## config.mk

```make
export PLATFORM = asap7
export DESIGN_NAME = fft_butterfly_flat
export DESIGN_NICKNAME = d
export VERILOG_FILES = /design/src/rtl/fft_butterfly_if.sv /design/src/rtl/fft_butterfly.sv /design/src/flat_wrapper.sv
export SDC_FILE = /design/constraint.sdc
export NUM_CORES = 2
export LEC_CHECK = 0
export BUFFER_PORTS_ARGS = -buffer_cell BUFx2_ASAP7_75t_R
export CORE_MARGIN = 1
export CORE_UTILIZATION = 50
export CORNER = TC
export CTS_CLUSTER_DIAMETER = 25
export DETAILED_ROUTE_END_ITERATION = 10
export PLACE_DENSITY = 0.74
export SLEW_MARGIN = 20
export SYNTH_ARGS = -nofsm -noshare
export SYNTH_HDL_FRONTEND = slang
export SYNTH_SLANG_ARGS = --single-unit
```

## constraint.sdc

```tcl
# times in ps, capacitances in fF
create_clock -name clk -period 2880 [get_ports clk]
set_clock_uncertainty 10 [all_clocks]
set_input_delay 576 -clock clk [delete_from_list [all_inputs] [get_ports clk]]
set_output_delay 576 -clock clk [all_outputs]
set_load 1 [all_outputs]
```

## src/rtl/fft_butterfly_if.sv

```systemverilog
// Operand/result bus of the radix-2 butterfly, plus the twiddle ROM lookup.
// The ROM is outside the block, so it gets its own modport.
interface fft_butterfly_if #(
  parameter int DATA_W = 16,
  parameter int TW_W   = 16,
  parameter int IDX_W  = 6
);
  logic                     in_valid;
  logic                     in_ready;
  logic signed [DATA_W-1:0] in_a_re, in_a_im;
  logic signed [DATA_W-1:0] in_b_re, in_b_im;
  logic        [IDX_W-1:0]  in_k;
  logic                     in_scale;

  logic        [IDX_W-1:0]  tw_idx;
  logic signed [TW_W-1:0]   tw_re, tw_im;

  logic                     out_valid;
  logic                     out_ready;
  logic signed [DATA_W-1:0] out_x_re, out_x_im;
  logic signed [DATA_W-1:0] out_y_re, out_y_im;
  logic                     sat_flag;
  logic                     clr_sat;

  // Upstream sequencer + downstream write-back side
  modport master (
    output in_valid, in_a_re, in_a_im, in_b_re, in_b_im, in_k, in_scale,
    output out_ready, clr_sat,
    input  in_ready, out_valid, out_x_re, out_x_im, out_y_re, out_y_im, sat_flag
  );

  // Twiddle ROM: combinational lookup
  modport rom (
    input  tw_idx,
    output tw_re, tw_im
  );

  // The butterfly itself
  modport slave (
    input  in_valid, in_a_re, in_a_im, in_b_re, in_b_im, in_k, in_scale,
    input  out_ready, clr_sat, tw_re, tw_im,
    output in_ready, tw_idx, out_valid, out_x_re, out_x_im, out_y_re, out_y_im,
    output sat_flag
  );
endinterface

```

## src/rtl/fft_butterfly.sv

```systemverilog
// Radix-2 DIT butterfly: X = a + b*W, Y = a - b*W with Q2.14 twiddles.
// Three register stages (capture, complex multiply + round, add/scale/saturate)
// under a single global enable, so backpressure freezes the whole pipe.

// One output component: a +/- t, optional halving (round half-up), clamp.
module fft_bfly_lane #(
  parameter int DATA_W = 16,
  parameter int T_W    = 18
) (
  input  logic signed [DATA_W-1:0] a_i,
  input  logic signed [T_W-1:0]    t_i,
  input  logic                     sub_i,
  input  logic                     scale_i,
  output logic signed [DATA_W-1:0] s_o,
  output logic                     sat_o
);
  localparam int S_W = T_W + 1;
  localparam logic signed [S_W-1:0] S_MAX = S_W'(2**(DATA_W-1) - 1);
  localparam logic signed [S_W-1:0] S_MIN = ~S_MAX;
  localparam logic signed [S_W-1:0] ONE   = S_W'(1);

  logic signed [S_W-1:0] a_x, t_x, sum, scl;

  // Widen, add/sub, optional /2, then clamp to the output range
  always_comb begin
    a_x   = {{(S_W-DATA_W){a_i[DATA_W-1]}}, a_i};
    t_x   = {t_i[T_W-1], t_i};
    sum   = sub_i ? (a_x - t_x) : (a_x + t_x);
    scl   = scale_i ? ((sum + ONE) >>> 1) : sum;
    sat_o = 1'b0;
    s_o   = scl[DATA_W-1:0];
    if (scl > S_MAX) begin
      s_o   = S_MAX[DATA_W-1:0];
      sat_o = 1'b1;
    end else if (scl < S_MIN) begin
      s_o   = S_MIN[DATA_W-1:0];
      sat_o = 1'b1;
    end
  end
endmodule

module fft_butterfly #(
  parameter int DATA_W = 16,
  parameter int TW_W   = 16,
  parameter int IDX_W  = 6
) (
  input  logic            clk,
  input  logic            reset_n,
  fft_butterfly_if.slave  bus
);
  localparam int STAGES    = 3;
  localparam int FRAC      = 14;
  localparam int PROD_W    = DATA_W + TW_W;
  localparam int SUM_W     = PROD_W + 1;
  localparam int T_W       = DATA_W + 2;
  localparam int NUM_LANES = 4;   // x_re, x_im, y_re, y_im
  localparam logic signed [SUM_W-1:0] RND = SUM_W'(2**(FRAC-1));

  logic              en;
  logic [STAGES:1]   vld_pipe_q;

  // stage 1: captured operands and twiddle
  logic signed [DATA_W-1:0] a_re_q1, a_im_q1, b_re_q1, b_im_q1;
  logic signed [TW_W-1:0]   w_re_q1, w_im_q1;
  logic                     scale_q1;

  // stage 2: rounded product t = b*W and pass-through a
  logic signed [PROD_W-1:0] p_rr, p_ii, p_ri, p_ir;
  logic signed [SUM_W-1:0]  t_re_full, t_im_full, t_re_sh, t_im_sh;
  logic signed [T_W-1:0]    t_re_q2, t_im_q2;
  logic signed [DATA_W-1:0] a_re_q2, a_im_q2;
  logic                     scale_q2;

  // stage 3: per-lane results
  logic [NUM_LANES-1:0][DATA_W-1:0] a_l, s_l, out_q;
  logic [NUM_LANES-1:0][T_W-1:0]    t_l;
  logic [NUM_LANES-1:0]             sat_l;
  logic                             sat_set, sat_d, sat_q;

  // A stalled output freezes every stage; bubbles travel with the data
  assign en           = !vld_pipe_q[STAGES] || bus.out_ready;
  assign bus.in_ready = en;
  assign bus.tw_idx   = bus.in_k;
  assign bus.out_valid = vld_pipe_q[STAGES];

  // Valid shift register, advancing only when the pipe moves
  always_ff @(posedge clk or negedge reset_n) begin
    if (!reset_n)  vld_pipe_q <= '0;
    else if (en)   vld_pipe_q <= {vld_pipe_q[STAGES-1:1], bus.in_valid};
  end

  // Stage 1: capture operands and the ROM's same-cycle twiddle
  always_ff @(posedge clk or negedge reset_n) begin
    if (!reset_n) begin
      a_re_q1 <= '0; a_im_q1 <= '0; b_re_q1 <= '0; b_im_q1 <= '0;
      w_re_q1 <= '0; w_im_q1 <= '0; scale_q1 <= 1'b0;
    end else if (en) begin
      a_re_q1  <= bus.in_a_re;
      a_im_q1  <= bus.in_a_im;
      b_re_q1  <= bus.in_b_re;
      b_im_q1  <= bus.in_b_im;
      w_re_q1  <= bus.tw_re;
      w_im_q1  <= bus.tw_im;
      scale_q1 <= bus.in_scale;
    end
  end

  // Complex multiply at full width, then round-half-up back to integer scale
  assign p_rr = b_re_q1 * w_re_q1;
  assign p_ii = b_im_q1 * w_im_q1;
  assign p_ri = b_re_q1 * w_im_q1;
  assign p_ir = b_im_q1 * w_re_q1;

  assign t_re_full = $signed({p_rr[PROD_W-1], p_rr}) - $signed({p_ii[PROD_W-1], p_ii});
  assign t_im_full = $signed({p_ri[PROD_W-1], p_ri}) + $signed({p_ir[PROD_W-1], p_ir});
  assign t_re_sh   = (t_re_full + RND) >>> FRAC;
  assign t_im_sh   = (t_im_full + RND) >>> FRAC;

  // Stage 2: keep 18 bits of t; |b*W| cannot exceed that range
  always_ff @(posedge clk or negedge reset_n) begin
    if (!reset_n) begin
      t_re_q2 <= '0; t_im_q2 <= '0; a_re_q2 <= '0; a_im_q2 <= '0;
      scale_q2 <= 1'b0;
    end else if (en) begin
      t_re_q2  <= t_re_sh[T_W-1:0];
      t_im_q2  <= t_im_sh[T_W-1:0];
      a_re_q2  <= a_re_q1;
      a_im_q2  <= a_im_q1;
      scale_q2 <= scale_q1;
    end
  end

  // Lanes 0/1 add (X), lanes 2/3 subtract (Y)
  assign a_l = {a_im_q2, a_re_q2, a_im_q2, a_re_q2};
  assign t_l = {t_im_q2, t_re_q2, t_im_q2, t_re_q2};

  for (genvar i = 0; i < NUM_LANES; i++) begin : g_lane
    fft_bfly_lane #(.DATA_W(DATA_W), .T_W(T_W)) u_lane (
      .a_i     (a_l[i]),
      .t_i     (t_l[i]),
      .sub_i   (i >= 2),
      .scale_i (scale_q2),
      .s_o     (s_l[i]),
      .sat_o   (sat_l[i])
    );
  end

  // Stage 3: register results; held while downstream stalls
  always_ff @(posedge clk or negedge reset_n) begin
    if (!reset_n)  out_q <= '0;
    else if (en)   out_q <= s_l;
  end

  // Sticky saturation: a set in the same cycle as a clear takes priority
  assign sat_set = en && vld_pipe_q[STAGES-1] && (|sat_l);
  assign sat_d   = sat_set ? 1'b1 : (bus.clr_sat ? 1'b0 : sat_q);

  // Saturation flag register
  always_ff @(posedge clk or negedge reset_n) begin
    if (!reset_n)  sat_q <= 1'b0;
    else           sat_q <= sat_d;
  end

  assign bus.out_x_re = out_q[0];
  assign bus.out_x_im = out_q[1];
  assign bus.out_y_re = out_q[2];
  assign bus.out_y_im = out_q[3];
  assign bus.sat_flag = sat_q;
endmodule

```

## src/flat_wrapper.sv

```systemverilog
// flat-port wrapper written by rule: the top's interface ports become plain ports
module fft_butterfly_flat 
#(
  parameter int DATA_W = 16,
  parameter int TW_W   = 16,
  parameter int IDX_W  = 6
)
  (clk, reset_n, bus_in_valid, bus_in_a_re, bus_in_a_im, bus_in_b_re, bus_in_b_im, bus_in_k, bus_in_scale, bus_out_ready, bus_clr_sat, bus_tw_re, bus_tw_im, bus_in_ready, bus_tw_idx, bus_out_valid, bus_out_x_re, bus_out_x_im, bus_out_y_re, bus_out_y_im, bus_sat_flag);
  fft_butterfly_if #(.DATA_W(DATA_W), .TW_W(TW_W), .IDX_W(IDX_W)) bus_i ();
  input  logic clk;
  input  logic reset_n;
  input wire logic [$bits(bus_i.in_valid)-1:0] bus_in_valid;
  input wire logic [$bits(bus_i.in_a_re)-1:0] bus_in_a_re;
  input wire logic [$bits(bus_i.in_a_im)-1:0] bus_in_a_im;
  input wire logic [$bits(bus_i.in_b_re)-1:0] bus_in_b_re;
  input wire logic [$bits(bus_i.in_b_im)-1:0] bus_in_b_im;
  input wire logic [$bits(bus_i.in_k)-1:0] bus_in_k;
  input wire logic [$bits(bus_i.in_scale)-1:0] bus_in_scale;
  input wire logic [$bits(bus_i.out_ready)-1:0] bus_out_ready;
  input wire logic [$bits(bus_i.clr_sat)-1:0] bus_clr_sat;
  input wire logic [$bits(bus_i.tw_re)-1:0] bus_tw_re;
  input wire logic [$bits(bus_i.tw_im)-1:0] bus_tw_im;
  output wire logic [$bits(bus_i.in_ready)-1:0] bus_in_ready;
  output wire logic [$bits(bus_i.tw_idx)-1:0] bus_tw_idx;
  output wire logic [$bits(bus_i.out_valid)-1:0] bus_out_valid;
  output wire logic [$bits(bus_i.out_x_re)-1:0] bus_out_x_re;
  output wire logic [$bits(bus_i.out_x_im)-1:0] bus_out_x_im;
  output wire logic [$bits(bus_i.out_y_re)-1:0] bus_out_y_re;
  output wire logic [$bits(bus_i.out_y_im)-1:0] bus_out_y_im;
  output wire logic [$bits(bus_i.sat_flag)-1:0] bus_sat_flag;
  assign bus_i.in_valid = bus_in_valid;
  assign bus_i.in_a_re = bus_in_a_re;
  assign bus_i.in_a_im = bus_in_a_im;
  assign bus_i.in_b_re = bus_in_b_re;
  assign bus_i.in_b_im = bus_in_b_im;
  assign bus_i.in_k = bus_in_k;
  assign bus_i.in_scale = bus_in_scale;
  assign bus_i.out_ready = bus_out_ready;
  assign bus_i.clr_sat = bus_clr_sat;
  assign bus_i.tw_re = bus_tw_re;
  assign bus_i.tw_im = bus_tw_im;
  assign bus_in_ready = bus_i.in_ready;
  assign bus_tw_idx = bus_i.tw_idx;
  assign bus_out_valid = bus_i.out_valid;
  assign bus_out_x_re = bus_i.out_x_re;
  assign bus_out_x_im = bus_i.out_x_im;
  assign bus_out_y_re = bus_i.out_y_re;
  assign bus_out_y_im = bus_i.out_y_im;
  assign bus_sat_flag = bus_i.sat_flag;
  fft_butterfly #(.DATA_W(DATA_W), .TW_W(TW_W), .IDX_W(IDX_W)) u_core (.clk(clk), .reset_n(reset_n), .bus(bus_i));
endmodule
```

==> flow_summary.yaml <==
run_status:
  status: "completed"
sta:
  hold_ws_ps: 46.42
  worst_pin_slew_ps: 233.4
  slew_violations: 0
  min_period_ps: 1361
  rsz0062_at_grt: "no"
  final-hold-violation-count: 0
  relSlewSlack: 0.2707
  fmax_ghz: 0.7348
  tns_ps: 0
  fin_crit_sh: 0.4725
  setup_viol: 0
grt:
  grt_max_degree: 69
  grt_pass1_wl_um: 26900
  grt_pass1_vias: 52150
  grtUsageTotal: 0.1198
  gr-total-overflow: 0
synthesis:
  synth_top_area_cell: "FAx1"
  syn_inst: 6913
  ys_dominant_reg_cell: "DFFASRHQNx1"
  synth_warnings: 1
  synth_area_um2: 778.0
  ys_seq_elements: 234
  ys_seq_area_frac: 0.1140
  synth.distinct_cells: 50
  ys_top_cells_by_area: "FAx1, DFFASRHQNx1, INVx1, NOR2x1, XNOR2x2"
  synth_top_area_share: 0.2713
  synth.avg_cell_area_um2: 0.1125
  synthArstFlopShare: 1.000
die:
  design.core.area_um2: 1541
  fp.dieArea_um2: 1718
  rows: 145
  ios: 181
  start_util: 0.5048
  die_height_um: 41.45
  die_x_um: 41.45
clock_network:
  cts_resized: 0
  cts_tree: "done"
  hold_buffers: 0
  postCtsSetupBuffers: 0
  clk_latency_ps: 96
  numCtsBuffers: 17
  max-clock-path-buffers: 3
  root_buffer: "BUFx8"
  h-tree-depth: 1
  cts.sink_count: 234
  cts.reportedPaths.clkPinSlew_ps: 16
worst_setup_path:
  reg2reg_from: "u_core.w_im_q1[1]$_DFFE_PN0P_"
  worstSetupPathType: "input port to output pin"
  crit_slowest_cell: "BUFx16f"
  crit_path_end_kind: "output pin"
  crit_buf_inv: 5
  crit_path_cell_trace: "BUFx2 > NOR2x1 > INVx4 > BUFx24 > BUFx16f > BUFx2"
  worstPathRequired_ps: 2294
  slowest_delay_ps: 42
  cp_max_fo: 49
  critPathLaunchType: "input port"
  crit_top_cell: "BUFx2"
  cp_top_family: "buffers and inverters"
  crit_start: "bus_out_ready"
  critPathArrivalTime_ps: 775
finish:
  n_fill_cell: 7895
  fin_util: 0.5186
  area_growth_pct: 2.740
  drive_above_1_share: 0.2692
  multi_input_area_um2: 579.0
  final-seq-area_um2: 88.70
  antenna_cells: 0
  fin_nets: 8178
routing:
  wl_m2_um: 5072
  vias: 53210
  ant_nets: 0
  drtIter0Drc: 1156
  routedWlPerCell_um: 2.248
  drc: 0
  wl_m3_um: 8854
  drtPass1Iterations: 4
  viasPerCell: 7.182
  wl_m4_um: 2366
  finalWirelength_um: 16660
placed_design:
  dp_hpwl_um: 13380
  port_buffers: 168
  gp_congestion: 0.6182
flow_run:
  maxCapViolCount: 0
hold_path:
  min_from: "u_core.bus.out_y_im[9]$_DFFE_PN0P_"
  hold_path_class: "flop to flop"
-- worst paths after layout --
path                       slack (ps)                            endpoint  depth (start not counted)
max                              1519                        bus_in_ready                          6
min                                46  u_core.bus.out_y_im[9]$_DFFE_PN0P_                          1
max reg2reg                      1550      u_core.t_re_q2[14]$_DFFE_PN0P_                         30
min reg2reg                        46  u_core.bus.out_y_im[9]$_DFFE_PN0P_                          1
max in group asynchronous        2129      u_core.a_re_q2[12]$_DFFE_PN0P_                          3
min in group asynchronous         476      u_core.a_im_q1[11]$_DFFE_PN0P_                          1
-- layer usage --
metal / GRT usage / up-vias / share of wire
M1: - / 18010 / -
M2: 0.2730 / 31100 / 0.30
M3: 0.2617 / 3872 / 0.53
M4: 0.03131 / 220 / 0.14
M5: 0.01458 / 6 / 0.021
M6: 0.0006495 / 0 / 0.00054
M7: 0 / - / 0
-- synth_stat cells, drive strengths merged (24+ instances only) --
cell and instances:
INV 1868, FA 1034, NOR2 901, XNOR2 413
BUF 390, OR2 339, AO21 287, DFFASRHQN 234
AND2 210, XOR2 181, MAJ 155, OA21 151
NAND2 148, OR3 126, OA211 94, AND3 64
AOI21 51, OAI21 41, OR4 27, AOI22 26
OA22 24
-- placed cells by master (no fill, tap or decap), drive strengths merged, types with 7 or more instances in the layout --
cell type	instances
OA211	94
OR4	27
AND4	9
NAND3	7
OA21	151
AO221	21
AND3	64
AO22	17
AND5	7
NOR3	10
AOI22	26
OA31	11
BUF	282
AND2	210
OR5	7
INV	1873
OAI21	41
XOR2	181
AOI21	51
AO32	22
AO21	287
AOI211	7
MAJ	155
XNOR2	413
FA	1034
NAND2	148
DFFASRHQN	234
OR3	126
TIEHI	234
OA22	24
OR2	339
NOR2	901
-- registers in the layout, indices dropped and copies added, names as in the netlist --
name,cells
u_core.t_im_q2,18
u_core.t_re_q2,18
u_core.a_im_q1,16
u_core.a_im_q2,16
u_core.a_re_q1,16
u_core.a_re_q2,16
u_core.b_im_q1,16
u_core.b_re_q1,16
u_core.bus.out_x_im,16
u_core.bus.out_x_re,16
u_core.bus.out_y_im,16
u_core.bus.out_y_re,16
u_core.w_im_q1,16
u_core.w_re_q1,16
u_core.vld_pipe_q,3
u_core.bus.sat_flag,1
u_core.scale_q1,1
u_core.scale_q2,1
-- worst register-to-register path, delay by kind of cell (launching register included) --
family | cells | stage delay (ps)
fa+ha+maj | 9 | 413
flops | 1 | 124
buf+inv | 7 | 197
compound gates | 9 | 274
simple gates | 3 | 199
xor+xnor | 2 | 93
-- per-stage QoR --
stage	cells	area, um2	setup WS, ps
floorplan	7146	788.2	1557
global placement	7376	790.9	1518
detailed placement	7378	791.7	1537
CTS	7407	799.0	1537
global route	7409	799.3	1497
finish	7409	799.3	1519
-- cell families after synthesis --
family,Yosys count,synth area share
compound gates,782,0.1116
xor+xnor,594,0.1225
fa+ha+maj,1189,0.2974
buf+inv,2258,0.1417
flops,234,0.1140
other cells,1,0.00005622
simple gates,1855,0.2127
-- final cells by class --
class                      instances  area share
inverter                        1868      0.1023
clock buffer                      21    0.007187
multi-input combinational       4420      0.7244
sequential                       234      0.1110
tap                              363     0.01324
tie                              234     0.01281
timing repair buffer             261     0.02705
clock inverter                     8    0.002007
Power is not shown: default switching activity piles up to over one toggle a cycle in this logic, so the estimate is an artifact.
